**src/rtl/uart_pkg.sv**
```systemverilog
// Shared definitions for the UART link: parity modes, FSM state types and
// the parity helper used by both the transmitter and the receiver.
package uart_pkg;

  localparam logic [1:0] PAR_NONE = 2'd0;
  localparam logic [1:0] PAR_EVEN = 2'd1;
  localparam logic [1:0] PAR_ODD  = 2'd2;

  typedef enum logic [2:0] {TX_IDLE, TX_START, TX_DATA, TX_PARITY, TX_STOP} tx_state_t;
  typedef enum logic [2:0] {RX_IDLE, RX_START, RX_DATA, RX_PARITY, RX_STOP} rx_state_t;

  // Data narrower than 8 bits is zero-extended by the caller; zeros do not change the XOR.
  function automatic logic parity_bit(input logic [7:0] data, input logic [1:0] mode);
    return (mode == PAR_ODD) ? ~(^data) : (^data);
  endfunction

endpackage

```
**src/rtl/uart_rx_fifo.sv**
```systemverilog
// First-word-fall-through receive FIFO. A push while full is accepted only
// when a pop happens in the same cycle.
import uart_pkg::*;

module uart_rx_fifo #(
  parameter int DATA_W     = 8,
  parameter int FIFO_DEPTH = 8,
  localparam int AW        = $clog2(FIFO_DEPTH)
) (
  input  logic              clk,
  input  logic              reset,
  input  logic              push,
  input  logic [DATA_W-1:0] push_data,
  input  logic              pop,
  output logic [DATA_W-1:0] head,
  output logic              full,
  output logic              empty,
  output logic [AW:0]       count
);

  localparam logic [AW:0] FULL_CNT = (AW+1)'(FIFO_DEPTH);

  logic [DATA_W-1:0] mem [FIFO_DEPTH];
  logic [AW-1:0]     wr_ptr;
  logic [AW-1:0]     rd_ptr;
  logic              wr_en;
  logic              rd_en;

  assign full  = (count == FULL_CNT);
  assign empty = (count == '0);
  assign rd_en = pop && !empty;
  assign wr_en = push && (!full || rd_en);
  assign head  = empty ? '0 : mem[rd_ptr];

  always_ff @(posedge clk or posedge reset) begin
    if (reset) begin
      wr_ptr <= '0;
      rd_ptr <= '0;
      count  <= '0;
    end else begin
      if (wr_en) wr_ptr <= wr_ptr + AW'(1);
      if (rd_en) rd_ptr <= rd_ptr + AW'(1);
      count <= count + {{AW{1'b0}}, wr_en} - {{AW{1'b0}}, rd_en};
    end
  end

  always_ff @(posedge clk) begin
    if (wr_en) mem[wr_ptr] <= push_data;
  end

endmodule

```
**src/rtl/uart_link.sv**
```systemverilog
// Full-duplex UART: handshaked transmitter plus a receiver with start-bit
// glitch rejection, parity/framing checks and a FWFT receive FIFO.
import uart_pkg::*;

module uart_link #(
  parameter int CLK_DIV    = 5208,
  parameter int DATA_W     = 8,
  parameter int PARITY     = 0,
  parameter int FIFO_DEPTH = 8
) (
  input  logic              clk,
  input  logic              reset,
  input  logic              rx,
  output logic              tx,
  input  logic [DATA_W-1:0] tx_data,
  input  logic              tx_valid,
  output logic              tx_ready,
  output logic [DATA_W-1:0] rx_data,
  output logic              rx_valid,
  input  logic              rx_ready,
  output logic              rx_frame_err,
  output logic              rx_parity_err,
  output logic              rx_overrun
);

  localparam int             CW       = $clog2(CLK_DIV);
  localparam logic [CW-1:0]  BIT_END  = CW'(CLK_DIV - 1);
  localparam logic [CW-1:0]  HALF_END = CW'(CLK_DIV / 2 - 1);
  localparam logic [2:0]     LAST_IDX = 3'(DATA_W - 1);
  localparam logic [1:0]     PMODE    = 2'(PARITY);
  localparam bit             HAS_PAR  = (PMODE != PAR_NONE);

  tx_state_t         tx_state, tx_state_n;
  logic [CW-1:0]     tx_cnt, tx_cnt_n;
  logic [2:0]        tx_idx, tx_idx_n;
  logic [DATA_W-1:0] tx_shift, tx_shift_n;
  logic              tx_par, tx_par_n;

  rx_state_t         rx_state, rx_state_n;
  logic [CW-1:0]     rx_cnt, rx_cnt_n;
  logic [2:0]        rx_idx, rx_idx_n;
  logic [DATA_W-1:0] rx_shift, rx_shift_n;
  logic              rx_par, rx_par_n;
  logic              rx_meta, rx_sync, rx_prev;
  logic              frame_err_n, parity_err_n, push_n, push_q;

  logic              fifo_full, fifo_empty, pop;
  logic [$clog2(FIFO_DEPTH):0] fifo_count;

  always_comb begin
    tx_state_n = tx_state;
    tx_cnt_n   = (tx_cnt == BIT_END) ? '0 : tx_cnt + CW'(1);
    tx_idx_n   = tx_idx;
    tx_shift_n = tx_shift;
    tx_par_n   = tx_par;
    tx         = 1'b1;
    tx_ready   = 1'b0;
    unique case (tx_state)
      TX_IDLE: begin
        tx_ready = 1'b1;
        tx_cnt_n = '0;
        tx_idx_n = '0;
        if (tx_valid) begin
          tx_shift_n = tx_data;
          tx_par_n   = parity_bit(8'(tx_data), PMODE);
          tx_state_n = TX_START;
        end
      end
      TX_START: begin
        tx = 1'b0;
        if (tx_cnt == BIT_END) tx_state_n = TX_DATA;
      end
      TX_DATA: begin
        tx = tx_shift[0];
        if (tx_cnt == BIT_END) begin
          tx_shift_n = tx_shift >> 1;
          tx_idx_n   = tx_idx + 3'd1;
          if (tx_idx == LAST_IDX) tx_state_n = HAS_PAR ? TX_PARITY : TX_STOP;
        end
      end
      TX_PARITY: begin
        tx = tx_par;
        if (tx_cnt == BIT_END) tx_state_n = TX_STOP;
      end
      TX_STOP: begin
        if (tx_cnt == BIT_END) tx_state_n = TX_IDLE;
      end
      default: tx_state_n = TX_IDLE;
    endcase
  end

  // Receiver: every sample after the start-bit check lands one bit period later, i.e. mid-bit.
  always_comb begin
    rx_state_n   = rx_state;
    rx_cnt_n     = rx_cnt + CW'(1);
    rx_idx_n     = rx_idx;
    rx_shift_n   = rx_shift;
    rx_par_n     = rx_par;
    frame_err_n  = 1'b0;
    parity_err_n = 1'b0;
    push_n       = 1'b0;
    unique case (rx_state)
      RX_IDLE: begin
        rx_cnt_n = '0;
        rx_idx_n = '0;
        if (rx_prev && !rx_sync) rx_state_n = RX_START;
      end
      RX_START: begin
        if (rx_cnt == HALF_END) begin
          rx_cnt_n   = '0;
          rx_state_n = rx_sync ? RX_IDLE : RX_DATA;
        end
      end
      RX_DATA: begin
        if (rx_cnt == BIT_END) begin
          rx_cnt_n   = '0;
          rx_shift_n = {rx_sync, rx_shift[DATA_W-1:1]};
          rx_idx_n   = rx_idx + 3'd1;
          if (rx_idx == LAST_IDX) rx_state_n = HAS_PAR ? RX_PARITY : RX_STOP;
        end
      end
      RX_PARITY: begin
        if (rx_cnt == BIT_END) begin
          rx_cnt_n   = '0;
          rx_par_n   = rx_sync;
          rx_state_n = RX_STOP;
        end
      end
      RX_STOP: begin
        if (rx_cnt == BIT_END) begin
          rx_cnt_n   = '0;
          rx_state_n = RX_IDLE;
          if (!rx_sync)
            frame_err_n = 1'b1;
          else if (HAS_PAR && (rx_par != parity_bit(8'(rx_shift), PMODE)))
            parity_err_n = 1'b1;
          else
            push_n = 1'b1;
        end
      end
      default: rx_state_n = RX_IDLE;
    endcase
  end

  always_ff @(posedge clk or posedge reset) begin
    if (reset) begin
      tx_state      <= TX_IDLE;
      tx_cnt        <= '0;
      tx_idx        <= '0;
      rx_state      <= RX_IDLE;
      rx_cnt        <= '0;
      rx_idx        <= '0;
      rx_meta       <= 1'b1;
      rx_sync       <= 1'b1;
      rx_prev       <= 1'b1;
      rx_frame_err  <= 1'b0;
      rx_parity_err <= 1'b0;
      push_q        <= 1'b0;
    end else begin
      tx_state      <= tx_state_n;
      tx_cnt        <= tx_cnt_n;
      tx_idx        <= tx_idx_n;
      rx_state      <= rx_state_n;
      rx_cnt        <= rx_cnt_n;
      rx_idx        <= rx_idx_n;
      rx_meta       <= rx;
      rx_sync       <= rx_meta;
      rx_prev       <= rx_sync;
      rx_frame_err  <= frame_err_n;
      rx_parity_err <= parity_err_n;
      push_q        <= push_n;
    end
  end

  always_ff @(posedge clk) begin
    tx_shift <= tx_shift_n;
    tx_par   <= tx_par_n;
    rx_shift <= rx_shift_n;
    rx_par   <= rx_par_n;
  end

  // rx_shift stays stable in RX_IDLE, so it doubles as the FIFO write data one cycle after the stop sample.
  assign pop        = rx_ready && !fifo_empty;
  assign rx_valid   = (fifo_count != '0);
  assign rx_overrun = push_q && fifo_full && !pop;

  uart_rx_fifo #(
    .DATA_W     (DATA_W),
    .FIFO_DEPTH (FIFO_DEPTH)
  ) u_fifo (
    .clk       (clk),
    .reset     (reset),
    .push      (push_q),
    .push_data (rx_shift),
    .pop       (pop),
    .head      (rx_data),
    .full      (fifo_full),
    .empty     (fifo_empty),
    .count     (fifo_count)
  );

endmodule
```
**config.mk**
```make
export PLATFORM = asap7
export DESIGN_NAME = uart_link
export DESIGN_NICKNAME = d
export VERILOG_FILES = /design/src/rtl/uart_pkg.sv /design/src/rtl/uart_rx_fifo.sv /design/src/rtl/uart_link.sv
export SDC_FILE = /design/constraint.sdc
export NUM_CORES = 1
export LEC_CHECK = 0
export BUFFER_PORTS_ARGS = -buffer_cell BUFx2_ASAP7_75t_R
export CORE_UTILIZATION = 53
export CORNER = WC
export DETAILED_ROUTE_END_ITERATION = 16
export PLACE_DENSITY = 0.68
export SLEW_MARGIN = 20
export SYNTH_ARGS = -nofsm -noshare
export SYNTH_HDL_FRONTEND = slang
export SYNTH_SLANG_ARGS = --single-unit
```
**constraint.sdc**
```tcl
# times in ps, capacitances in fF
create_clock -name clk -period 957 [get_ports clk]
set_input_delay 47.85 -clock clk [delete_from_list [all_inputs] [get_ports clk]]
set_output_delay 47.85 -clock clk [all_outputs]
set_load 2 [all_outputs]
```
## Word-level counts from Yosys, hierarchy flattened

Memory sizes are Yosys's and may differ from the RTL's.
Cells that the tools add are included.

| storage, ports and cells | value |
|---|---|
| output and inout port bits | 14 |
| bits in latches | 0 |
| ROM bits | 0 |
| word-level logic and storage cells | 116 |
| memories kept | 1 |
| register bits after elaboration | 70 |
| bits in writable memories | 64 |

| cells by class | value |
|---|---|
| multipliers | 0 |
| reductions and logical operators | 26 |
| div/mod/pow operators | 0 |
| add/sub/neg operators | 8 |
| bitwise operators | 0 |
| $lt $le $gt $ge | 0 |
| shift-type cells | 0 |
| eq/ne operators | 26 |
| mux-type cells | 38 |

Memory list:

| name | words | bits a word | rd ports | clocked after Yosys merged registers in | write ports | line | text |
|---|---|---|---|---|---|---|---|
| u_fifo.mem | 8 | 8 | 1 | 0 | 1 | uart_rx_fifo.sv:23 | `logic [DATA_W-1:0] mem [FIFO_DEPTH];` |

Operators by type and width:

| cell | number |
|---|---|
| $mux W13 | 4 |
| $mux W3 | 14 |
| $pmux W13 S3 | 1 |
| $pmux W3 S5 | 2 |
| $add A13 B1 Y13 const B | 2 |
| $eq A13 B13 Y1 const B | 2 |
| $mux W8 | 3 |
| $ne A2 B2 Y1 const B | 12 |
| $pmux W8 S2 | 1 |
| $eq A13 B12 Y1 const B | 1 |
| $add A3 B1 Y3 const B | 4 |
| $eq A3 B2 Y1 const B | 4 |
| $eq A3 B3 Y1 const B | 4 |
| $pmux W3 S2 | 2 |
| $reduce_and A6 Y1 | 2 |
| $mux W1 | 9 |
| $reduce_and A2 Y1 | 4 |
| $reduce_xor A8 Y1 | 1 |
| $eq A3 B1 Y1 const B | 2 |
| $logic_and A1 B1 Y1 | 6 |
| $logic_not A3 Y1 | 2 |
| $add A4 B1 Y4 | 1 |
| $eq A4 B4 Y1 const B | 1 |
| $logic_not A1 Y1 | 4 |
| 9 further kinds | 10 |

## Depth between registers and ports, before layout

Gate-level depths: netlist of the first run.

| depth | value |
|---|---|
| word-level depth | 8 |
| gate-level depth with buffers | 9 |
| depth with buffers taken out | 8 |

## Modules after synthesis

A second synthesis of the first run with hierarchy kept.

| unflattened totals | value |
|---|---|
| cells, all modules | 753 |
| area total of the unflattened synthesis | 101.593 sq um |

Modules (own cells, without submodules):

| module | instances | cells each | area each (sq um) |
|---|---|---|---|
| uart_rx_fifo | 1 | 432 | 54.952 |
| uart_link | 1 | 321 | 46.641 |

## Worst setup path after synthesis of the first run

No wires, ideal clock.

| path | value |
|---|---|
| path type | register to register |
| from | register u_fifo.count[2] |
| to | register u_fifo.count[2] |
| period minus slack after synthesis | 521.7 ps |
| setup time | 34.3 ps |
| stages on the path, launching flop included | 10 |
| arrival time | 487.4 ps |
| path slack | 435.3 ps |
| buffers on the path | 1 |
| path through | DFFASRHQNx1 AND2x2 AND3x1 INVx1 AND3x1 BUFx2 OAI21x1 FAx1 XNOR2x2 XNOR2x2 |

| on the way | value |
|---|---|
| word-level cells in the longest chain between the ends | 8 |
| elaborated cells between the ends (all ways) | 10 |
| classes of those cells | 2 x add/sub; 1 x eq/ne; 7 x reduce/logical |

RTL lines:

| element | line | text |
|---|---|---|
| start, declared | uart_rx_fifo.sv:18 | `output logic [AW:0] count` |
| start signal, assigned | uart_rx_fifo.sv:43 | `count <= count + {{AW{1'b0}}, wr_en} - {{AW{1'b0}}, rd_en};` |
| $logic_not A4 Y1 | uart_rx_fifo.sv:30 | `assign empty = (count == '0);` |
| $logic_not A1 Y1 | uart_rx_fifo.sv:31, uart_link.sv:183 |  |
| $logic_and A1 B1 Y1 | uart_link.sv:183 | `assign pop = rx_ready && !fifo_empty;` |
| $logic_and A1 B1 Y1 | uart_rx_fifo.sv:31 | `assign rd_en = pop && !empty;` |
| $logic_or A1 B1 Y1 | uart_rx_fifo.sv:32 | `assign wr_en = push && (!full \|\| rd_en);` |
| $logic_and A1 B1 Y1 | uart_rx_fifo.sv:32 |  |
| $add A4 B1 Y4 | uart_rx_fifo.sv:43 |  |
| $sub A4 B1 Y4 * | uart_rx_fifo.sv:43 |  |

Mark *: on every way between the ends. The rest lies on a longest branch, timed or not.
A chain may end at the register's enable or synchronous reset.

## Worst setup path after layout of the first run

| path | value |
|---|---|
| from | register u_fifo.rd_ptr[1] |
| to | output rx_data[7] |

| on the way | value |
|---|---|
| word-level cells in the longest chain between the ends | 2 |

RTL lines:

| element | line | text |
|---|---|---|
| start, declared | uart_rx_fifo.sv:25 | `logic [AW-1:0] rd_ptr;` |
| start signal, assigned | uart_rx_fifo.sv:42 | `if (rd_en) rd_ptr <= rd_ptr + AW'(1);` |
| $mem_v2 Z8 W8 | - |  |
| $mux W8 | uart_rx_fifo.sv:33 | `assign head = empty ? '0 : mem[rd_ptr];` |
| end, declared | uart_link.sv:18 | `output logic [DATA_W-1:0] rx_data,` |

No other way between the ends.

==> summary.txt, run 1 <==
Routing
  • # DRC: 0
  • Vias per inst: 7.003
  • Routed Antenna Nets: 0
  • Routed len/inst: 1.851 um
  • Initial DRC Count: 129
  • Via count: 6,317
  • Initial DRT Pass Iterations: 4
  • Final wirelength: 1.670 mm

Logic synthesis
  • Synth area leader: DFFHQNx1
  • Synth top area share: 24.14%
  • Syn Inst Count: 719
  • Yosys reg bits: 134
  • Adder-cell share of the synthesized area: 0.2086%
  • Xor and xnor area share after synthesis: 3.621%
  • YS warnings: 1
  • Post-synthesis compound-gate area fraction: 18.88%
  • Largest family of logic cells by synthesized area: simple AND/OR/NAND/NOR gates
  • Syn Area/Cell: 0.1361 sq um
  • Synthesized area: 97.85 sq um
  • Simple-Gate Fraction of Synth Area: 25.88%
  • Seq/Total Area, Yosys: 44.67%
  • Cells taking the most area after synthesis: DFFHQNx1 24%, DFFASRHQNx1 21%, NAND2x1 8.9%
  • Netlist cell types: 34

Outcome
  • Status: completed

Clocking
  • Postcts setup bufs: 0
  • Root Buffer: BUFx4
  • Clock Latency Late Sink: 124 ps
  • Sink Count: 134
  • Clock Pin Slew Worst Setup and Hold Paths: 23 ps
  • H-tree levels: 4
  • CTS buffer count: 17
  • Post-CTS resize count: 0
  • Clk buf depth: 2
  • CTS tree: built

STA
  • # setup viols final: 0
  • Final Max Slew Viols: 0
  • Fin crit period: 625.4 ps
  • Fin crit share: 65.35%
  • Clock skew: 7.959 ps
  • Setup_tns: 0 ps
  • RSZ-0062 raised after global routing: false
  • Fin. Hold Viols: 0
  • Relative slew slack: 27.24%
  • Fmax: 1.599 GHz
  • Actual slew at the worst max-slew pin: 232.8 ps

Floorplan
  • Core ar.: 183.0 sq um
  • Die area: 243.0 sq um
  • Die width: 15.59 um
  • Rows: 50
  • Ports: 27
  • Starting Density: 53.47%
  • Die span in y: 15.59 um

Critical path
  • FF-to-FF End: u_fifo.count[2]$_DFF_PP0_
  • Crit Path Max Fanout: 18
  • CP required: 909 ps
  • Delay-heaviest family, CP: flip-flops
  • CP bufs+invs: 2
  • R2r startpoint: u_fifo.count[1]$_DFF_PP0_
  • Worst path max stage delay: 149 ps
  • Slowest CP cell: DFFASRHQNx1
  • Setup crit start: u_fifo.rd_ptr[1]$_DFFE_PP0P_
  • Arrival @ worst endpoint: 578 ps
  • R2R Setup Slk: 417 ps
  • CP Cell Sequence: INVx1 > OA211x2 > OR3x1 > AND3x1 > BUFx2
  • CP Class: flop to output pin
  • CP Capture Type: output pin
  • FF-to-FF path depth: 8
  • Worst setup SP type: flop

Global route
  • Total GRT Usage: 8.648%
  • First-pass GRT wire length: 2.751 mm
  • Number of global-route vias before repair: 5,755
  • Gr ovfl total: 0
  • Largest net degree at the start of global routing: 47

Finish
  • ANT cells: 0
  • Fraction of layout cells with a size suffix above 1: 31.17%
  • Final core occ: 59.38%
  • Most frequent cells in the layout: 99 x NAND2x1, 81 x DFFHQNx1, 70 x INVx1
  • Area Overhead vs Synth: 11.04%
  • Fin nets: 803
  • Commonest non-fill, non-tap cell in the layout: NAND2x1
  • Filler Cell Count: 936

Run
  • Max Cap Violations: 0

Pwr
  • PD cells: 3924 mW/mm^2
  • LEAKAGE: 1243 nW
  • Peak supply drop: 1704 uV

Place
  • Final HPWL DP: 1.203 mm
  • Final Wtd Congestion: 0.5472
  • Port Buffer Count: 25

Hold path
  • Hold crit path type: input port to asynchronous set/reset pin
[kinds of logic after synthesis]
group	after synthesis
buf+inv	117
xor+xnor	22
fa+ha+maj	1
flops	134
compound gates	164
simple gates	279
other cells	2
[registers in the layout (all words and copies together), names as in the netlist]
register,flops
tx_idx,3
rx_cnt,13
tx_state,3
tx_par,1
rx_shift,8
u_fifo.rd_ptr,3
u_fifo.count,4
push_q,1
tx_shift,8
rx_state,3
u_fifo.mem,64
rx_sync,1
rx_prev,1
rx_frame_err,1
u_fifo.wr_ptr,3
rx_idx,3
tx_cnt,13
rx_meta,1
[stage by stage]
| step | total power, mW | setup WS, ps | std cells | hold WS (ps) | cell area [sq um] |
|---|---|---|---|---|---|
| CTS | 0.4276 | 333.6 | 902 | 0.2892 | 108.7 |
| finish | 0.4264 | 331.6 | 902 | 1.293 | 108.7 |
| floorplan | 0.2684 | 435.3 | 771 | 28.99 | 100.1 |
| global route | 0.4395 | 303.1 | 902 | 0.7629 | 108.7 |
| global placement | 0.2838 | 433.4 | 854 | 54.92 | 101.8 |
| detailed placement | 0.2854 | 422.1 | 854 | 55.18 | 101.8 |
[report_power, final]
part / total (mW) / switching (mW) / internal, mW
clock: 0.143 / 0.0559 / 0.0869
combinational: 0.130 / 0.0606 / 0.0684
sequential: 0.154 / 0.0182 / 0.135
total: 0.426 / 0.135 / 0.290
[worst max-delay path by stage]
stage                                           end  cells past startpoint
after floorplan           u_fifo.count[2]$_DFF_PP0_                      9
after global placement    u_fifo.count[2]$_DFF_PP0_                      8
after detailed placement  u_fifo.count[2]$_DFF_PP0_                      8
after CTS                                rx_data[7]                      5
after global routing                     rx_data[7]                      5
final                                    rx_data[7]                      5
[per-layer routing]
metal	global-route usage [%]	wire length (um)	up-vias
M7	0	0	-
M6	0	0	0
M2	20.07	698	3551
M1	-	-	2501
M3	17.34	839	229
M5	2.611	38	0
M4	2.302	93	36
[worst register-to-register path: stages, from the launching register on]
cell         delay (ps)
DFFASRHQNx1         112
AND2x2               48
AND3x1               34
INVx1                59
AND3x1               75
OAI21x1              30
FAx1                 43
XNOR2x2              64
XNOR2x2              43
[synth_stat cells]
| cell | count |
|---|---|
| AOI21x1 | 40 |
| BUFx4f | 1 |
| OR4x1 | 12 |
| AOI22x1 | 8 |
| AO32x1 | 1 |
| INVx1 | 71 |
| AND4x1 | 7 |
| AND2x2 | 59 |
| OAI21x1 | 15 |
| OA31x2 | 1 |
| TIELOx1 | 1 |
| AND3x1 | 37 |
| XNOR2x2 | 16 |
| NOR3x1 | 3 |
| INVx2 | 1 |
| OR3x1 | 38 |
| DFFASRHQNx1 | 53 |
| XOR2x2 | 5 |
| AO221x1 | 1 |
| OA211x2 | 40 |
| DFFHQNx1 | 81 |
| AO21x1 | 12 |
| BUFx3 | 1 |
| AND5x1 | 3 |
| TIEHIx1 | 1 |
| OA21x2 | 46 |
| NOR2x1 | 6 |
| NAND2x1 | 99 |
| OR2x2 | 5 |
| FAx1 | 1 |
| BUFx2 | 43 |
| NAND3x1 | 1 |
| XNOR2x1 | 1 |
| OR5x1 | 9 |
[what timing repair did]
| item | in CTS | in global routing |
|---|---|---|
| hold buffers | 16 | 0 |
| endpoints found under the setup margin | 0 | 0 |
| hold endpoints to repair | 42 | 0 |
[cell type report]
cell class | count | area (sq um) | area share (%)
inverter | 72 | 3.178 | 2.925
sequential | 134 | 43.71 | 40.23
clock inverter | 10 | 0.9769 | 0.8991
clock buffer | 22 | 4.739 | 4.361
tap | 100 | 2.916 | 2.684
timing repair buffer | 44 | 3.222 | 2.966
multi-input combinational | 466 | 47.55 | 43.76
tie | 54 | 2.362 | 2.174
No activity file was read; power rests on OpenSTA's default activity.
==> run 2: changes to the inputs <==
==> constraint.sdc (replaced) <==
# times in ps, capacitances in fF
create_clock -name clk -period 600 [get_ports clk]
set_input_delay 30 -clock clk [delete_from_list [all_inputs] [get_ports clk]]
set_output_delay 30 -clock clk [all_outputs]
set_load 2 [all_outputs]
==> summary.txt, run 2 (same netlist as run 1, synthesis figures left out) <==
Run
  • Max Cap Violations: 0 (unchanged)

Clocking
  • CTS buffer count: 17 (unchanged)
  • Sink Count: 134 (unchanged)
  • CTS tree: built
  • Root Buffer: BUFx4
  • Clk buf depth: 2 (unchanged)
  • Clock Latency Late Sink: 126 ps (+2 ps)
  • Postcts setup bufs: 0 (unchanged)
  • Clock Pin Slew Worst Setup and Hold Paths: 23 ps (about the same)
  • H-tree levels: 4 (unchanged)

Critical path
  • Arrival @ worst endpoint: 542 ps (-36 ps)
  • R2r startpoint: rx_cnt[0]$_DFF_PP0_
  • Worst setup SP type: flop
  • CP Cell Sequence: BUFx10 > NAND2x1 > OA211x2 > OR3x1 > AND3x1 > BUFx2
  • Worst path max stage delay: 118 ps (-30 ps)
  • CP Capture Type: output pin
  • Crit Path Max Fanout: 62 (+44)
  • CP required: 570 ps (-339 ps)
  • R2R Setup Slk: 90 ps (-327 ps)
  • CP Class: flop to output pin
  • FF-to-FF path depth: 5 (-3)
  • FF-to-FF End: rx_idx[0]$_DFFE_PP0P_
  • Slowest CP cell: DFFASRHQNx1

Finish
  • Largest Register: u_fifo.mem
  • Post-Layout Inst Area: 108.3 sq um (-0.36%)
  • Filler Cell Count: 967 (+3.3%)
  • Area Overhead vs Synth: 10.64%
  • Max reg flops: 64 (unchanged)
  • Largest regs: u_fifo.mem: 64 flops, rx_cnt: 13 flops, tx_cnt: 13 flops
  • Fin nets: 811 (+1.0%)
  • Fraction of layout cells with a size suffix above 1: 31.60% (+0.43 points)
  • Commonest non-fill, non-tap cell in the layout: NAND2x1
  • Finished Layout Cells: 907 (+0.55%)
  • ANT cells: 0 (unchanged)
  • Most frequent cells in the layout: 99 x NAND2x1, 81 x DFFHQNx1, 70 x INVx1

Pwr
  • Clock share of power: 29.4% (-4.1 points)
  • Power share of the sequential group: 37.5% (+1.5 points)
  • Internal power: 0.4425 mW (+52%)
  • P_sw: 0.2069 mW (+54%)
  • Peak supply drop: 2030 uV (+19%)
  • LEAKAGE: 1233 nW (-0.84%)
  • Net Sw Frac: 31.80% (+0.19 points)
  • Combinational Power Share: 33.1% (+2.6 points)
  • PD cells: 6010 mW/mm^2 (+53%)

Global route
  • Number of global-route vias before repair: 5,836 (+1.4%)
  • Total GRT Usage: 8.892% (+0.24 points)
  • Gr ovfl total: 0 (unchanged)
  • Largest net degree at the start of global routing: 63 (+34%)
  • First-pass GRT wire length: 2.807 mm (+2.0%)

Floorplan
  • Core ar.: 183.0 sq um (unchanged)
  • Rows: 50 (unchanged)
  • Die area: 243.0 sq um (unchanged)
  • Starting Density: 53.47% (unchanged)
  • Ports: 27 (unchanged)
  • Die span in y: 15.59 um (unchanged)
  • Die width: 15.59 um (unchanged)

Routing
  • Via count: 6,351 (+0.54%)
  • Vias per inst: 7.002 (about the same)
  • DR WL M3: 876 um (+4.4%)
  • Routed Antenna Nets: 0 (unchanged)
  • Wire length on M4: 106 um (+14%)
  • Initial DRC Count: 188 (+46%)
  • Final wirelength: 1.718 mm (+2.9%)
  • Routed len/inst: 1.894 um (+2.3%)
  • Initial DRT Pass Iterations: 4 (unchanged)
  • M2 wire length: 702 um (+0.57%)
  • # DRC: 0 (unchanged)

Place
  • Placed inst area: 102.2 sq um (+0.42%)
  • Final HPWL DP: 1.192 mm (-0.86%)
  • Port Buffer Count: 25 (unchanged)
  • Placed cells: 859 (+0.59%)
  • Final Wtd Congestion: 0.5479 (+0.13%)

STA
  • Final Max Slew Viols: 0 (unchanged)
  • # setup viols final: 0 (unchanged)
  • Setup_tns: 0 ps (unchanged)
  • Fin. Hold Viols: 0 (unchanged)
  • Fin crit period: 571.6 ps
  • Relative slew slack: 35.63% (+8.4 points)
  • Actual slew at the worst max-slew pin: 206.0 ps (-26.84 ps)
  • Clock skew: 10.83 ps (+2.870 ps)
  • Fin crit share: 95.27%
  • RSZ-0062 raised after global routing: false
  • Fmax: 1.749 GHz

Hold path
  • Hold crit path type: input port to asynchronous set/reset pin

Outcome
  • Status: completed
[run 2: stage by stage]
stage | hold WS [ps] | utilization, % | power (mW) | setup WS [ps]
detailed placement | 36.90 | 55.85 | 0.4619 | 95.32
global placement | 37.14 | 55.85 | 0.4585 | 102.5
finish | 2.811 | 59.16 | 0.6507 | 28.39
floorplan | 11.14 | - | 0.4274 | 78.29
global route | 0.05529 | 59.16 | 0.6728 | 7.890
CTS | 1.438 | 59.09 | 0.6528 | 22.60
[run 2: metal layers]
metal / up-vias / GRT usage [%] / part of all wire [%]
M5: 0 / 2.528 / 1.9
M3: 249 / 18.19 / 51
M4: 30 / 2.335 / 6.2
M2: 3558 / 20.37 / 41
M1: 2514 / - / -
M6: 0 / 0 / 0
M7: - / 0 / 0
[run 2: layout make-up]
cell class                      instances  area (sq um)  area share (%)
Clock inverter                          3        0.2187          0.2020
Tie cell                               54         2.362           2.182
Multi-Input combinational cell        466         47.55           43.92
Clock buffer                           26         4.403           4.067
Inverter                               72         3.178           2.936
Tap cell                              100         2.916           2.694
Timing Repair Buffer                   52         3.922           3.623
Sequential cell                       134         43.71           40.38
[run 2: power groups by stage]
stage                     Combinational [mW]  Clock (mW)  Sequential, mW
after CTS                              0.215       0.194           0.244
after global placement                 0.210           0           0.248
after global routing                   0.226       0.202           0.246
after floorplan                        0.190           0           0.238
after detailed placement               0.213           0           0.249
final                                  0.215       0.191           0.244
[run 2: critical path: cells and delay by family, from the launching register on]
kind / cells / cell delay, ps
simple gates: 3 / 101
buf+inv: 2 / 113
compound gates: 1 / 62
flops: 1 / 118
[run 2: what timing repair did]
item	in CTS	in global routing
hold buffers	18	1
hold endpoints to repair	42	1
endpoints found under the setup margin	0	6
gates resized for setup	0	2
[run 2: worst max path at each step]
| stage | start | to | slack [ps] | depth (start not counted) |
|---|---|---|---|---|
| CTS | u_fifo.rd_ptr[0]$_DFFE_PP0P_ | rx_data[5] | 23 | 6 |
| detailed placement | tx_cnt[0]$_DFF_PP0_ | tx_cnt[12]$_DFF_PP0_ | 95 | 5 |
| floorplan | u_fifo.count[2]$_DFF_PP0_ | u_fifo.count[2]$_DFF_PP0_ | 78 | 9 |
| global placement | tx_cnt[0]$_DFF_PP0_ | tx_cnt[12]$_DFF_PP0_ | 103 | 5 |
| finish | u_fifo.rd_ptr[0]$_DFFE_PP0P_ | rx_data[5] | 28 | 6 |
| global route | u_fifo.rd_ptr[0]$_DFFE_PP0P_ | rx_data[2] | 8 | 6 |
==> run 3: changes to the inputs <==
--- a/config.mk
+++ b/config.mk
@@ -10,6 +10,7 @@
 export CORNER = WC
 export DETAILED_ROUTE_END_ITERATION = 16
 export PLACE_DENSITY = 0.68
+export RECOVER_POWER = 100
 export SLEW_MARGIN = 20
 export SYNTH_ARGS = -nofsm -noshare
 export SYNTH_HDL_FRONTEND = slang
==> summary.txt, run 3 (same netlist as run 1, synthesis figures left out) <==
Outcome
  • Status: finished, violations left
  • Failing checks: max-slew violations

Routing
  • M2 wire length: 702 um (unchanged)
  • Wire length on M4: 106 um (unchanged)
  • Routed Antenna Nets: 0 (unchanged)
  • Final wirelength: 1.718 mm (unchanged)
  • Initial DRT Pass Iterations: 4 (unchanged)
  • Via count: 6,351 (unchanged)
  • Routed len/inst: 1.894 um (unchanged)
  • Initial DRC Count: 188 (unchanged)
  • Vias per inst: 7.002 (unchanged)
  • # DRC: 0 (unchanged)
  • DR WL M3: 876 um (unchanged)

Finish
  • FF+latch area: 43.71 sq um (unchanged)
  • Largest Register: u_fifo.mem
  • ANT cells: 0 (unchanged)
  • Fin nets: 811 (unchanged)
  • Commonest non-fill, non-tap cell in the layout: NAND2x1
  • Filler Cell Count: 966 (-0.10%)
  • Most frequent cells in the layout: 99 x NAND2x1, 81 x DFFHQNx1, 72 x INVx1
  • Area taken by multi-input logic gates: 47.55 sq um (unchanged)
  • Final core occ: 59.15% (about the same)
  • Largest regs: u_fifo.mem: 64 flops, rx_cnt: 13 flops, tx_cnt: 13 flops
  • Area Overhead vs Synth: 10.61% (about the same)
  • Fraction of layout cells with a size suffix above 1: 31.35% (-0.25 points)
  • Max reg flops: 64 (unchanged)

Critical path
  • Worst setup SP type: flop
  • FF-to-FF path depth: 6 (+1)
  • Arrival @ worst endpoint: 542 ps (about the same)
  • CP Class: flop to output pin
  • Slowest CP cell: DFFASRHQNx1
  • CP Cell Sequence: BUFx10 > NAND2x1 > OA211x2 > OR3x1 > AND3x1 > BUFx2
  • Crit Path Max Fanout: 62 (unchanged)
  • Worst path max stage delay: 118 ps (about the same)
  • CP required: 570 ps (about the same)
  • CP Capture Type: output pin

STA
  • Fin. Hold Viols: 0 (unchanged)
  • Setup_tns: 0 ps (unchanged)
  • # setup viols final: 0 (unchanged)
  • Post-route setup slack: 28.39 ps (unchanged)
  • RSZ-0062 raised after global routing: false
  • Relative slew slack: -17.46% (-53 points)
  • Fin crit period: 571.6 ps (unchanged)
  • Final Max Slew Viols: 29 (+29)
  • Fin crit share: 95.27% (unchanged)
  • Fmax: 1.749 GHz (unchanged)
  • Actual slew at the worst max-slew pin: 375.9 ps (+169.9 ps)
  • Clock skew: 10.83 ps (unchanged)

Pwr
  • Net Sw Frac: 31.79% (about the same)
  • Power share of the sequential group: 37.5% (about the same)
  • Internal power: 0.4426 mW (about the same)
  • Combinational Power Share: 33.1% (about the same)
  • Clock share of power: 29.4% (about the same)
  • LEAKAGE: 1232 nW (about the same)
  • PD cells: 6012 mW/mm^2 (about the same)
  • P_sw: 0.2068 mW (about the same)
  • Peak supply drop: 2030 uV (about the same)

Place
  • Final Wtd Congestion: 0.5479 (unchanged)
  • Place WS: 95.32 ps (unchanged)
  • Port Buffer Count: 25 (unchanged)
  • Final HPWL DP: 1.192 mm (unchanged)

Clocking
  • Clk buf depth: 2 (unchanged)
  • CTS tree: built
  • Clock Pin Slew Worst Setup and Hold Paths: 21 ps (-2 ps)
  • Postcts setup bufs: 0 (unchanged)
  • Clock Latency Late Sink: 126 ps (about the same)
  • H-tree levels: 4 (unchanged)
  • CTS buffer count: 17 (unchanged)
  • Root Buffer: BUFx4
  • Sink Count: 134 (unchanged)

Floorplan
  • Rows: 50 (unchanged)
  • Die area: 243.0 sq um (unchanged)
  • Die span in y: 15.59 um (unchanged)
  • Core ar.: 183.0 sq um (unchanged)
  • Ports: 27 (unchanged)
  • Die width: 15.59 um (unchanged)
  • Starting Density: 53.47% (unchanged)

Hold path
  • Hold crit path type: input port to flop
  • WHS Path Cells: 5

Global route
  • First-pass GRT wire length: 2.807 mm (unchanged)
  • Largest net degree at the start of global routing: 63 (unchanged)
  • Total GRT Usage: 8.892% (unchanged)
  • Number of global-route vias before repair: 5,836 (unchanged)
  • Gr ovfl total: 0 (unchanged)

Run
  • Max Cap Violations: 0 (unchanged)
-- run 3: power by group through the flow --
stage	clock network (mW)	registers (mW)	logic [mW]
final	0.191	0.244	0.215
after CTS	0.194	0.244	0.215
after floorplan	0	0.238	0.190
after detailed placement	0	0.249	0.213
after global placement	0	0.248	0.210
after global routing	0.202	0.246	0.225
-- run 3: path summary, 6_finish.rpt --
kind | startpoint | to | slack, ps
min in group asynchronous | reset | rx_cnt[2]$_DFF_PP0_ | 56
worst max-delay path | u_fifo.rd_ptr[0]$_DFFE_PP0P_ | rx_data[5] | 28
worst min register to register | rx_meta$_DFF_PP1_ | rx_sync$_DFF_PP1_ | 69
max in group asynchronous | reset | u_fifo.rd_ptr[2]$_DFFE_PP0P_ | 307
worst min-delay path | rx_ready | u_fifo.count[3]$_DFF_PP0_ | 3
worst max register to register | tx_state[0]$_DFFE_PP0P_ | tx_shift[4]$_DFFE_PP_ | 81
-- run 3: timing repair --
item                                    in CTS  in global routing
hold buffers                                18                  1
endpoints found under the hold margin       42                  1
resized for setup                            0                  2
endpoints found under the setup margin       0                  6
-- run 3: per-layer routing --
| layer | global-route usage [%] | vias to the layer above | share of wire (%) |
|---|---|---|---|
| M6 | 0 | 0 | 0 |
| M2 | 20.37 | 3558 | 41 |
| M7 | 0 | - | 0 |
| M1 | - | 2514 | - |
| M4 | 2.335 | 30 | 6.2 |
| M5 | 2.528 | 0 | 1.9 |
| M3 | 18.19 | 249 | 51 |
-- run 3: stage by stage --
| stage | hold slack, ps | power (mW) | cells | cell area (sq um) |
|---|---|---|---|---|
| finish | 3.327 | 0.6506 | 907 | 108.2 |
| global route | 0.05529 | 0.6728 | 907 | 108.2 |
| CTS | 1.438 | 0.6528 | 906 | 108.1 |
| detailed placement | 36.90 | 0.4619 | 859 | 102.2 |
| global placement | 37.14 | 0.4585 | 859 | 102.2 |
| floorplan | 11.14 | 0.4274 | 771 | 100.1 |
-- run 3: layout make-up --
type                       count  area share, %
tap                          100          2.694
inverter                      72          2.910
clock buffer                  26          4.068
clock inverter                 3         0.2021
timing repair buffer          52          3.624
sequential                   134          40.39
tie                           54          2.182
multi-input combinational    466          43.93
-- run 3: worst max-delay path: cells and delay by family, from the launching register on --
kind,cells,cell delay [ps]
AND/OR/NAND/NOR,3,101
AO/OA/AOI/OAI,1,62
flip-flops,1,118
buffers and inverters,2,113
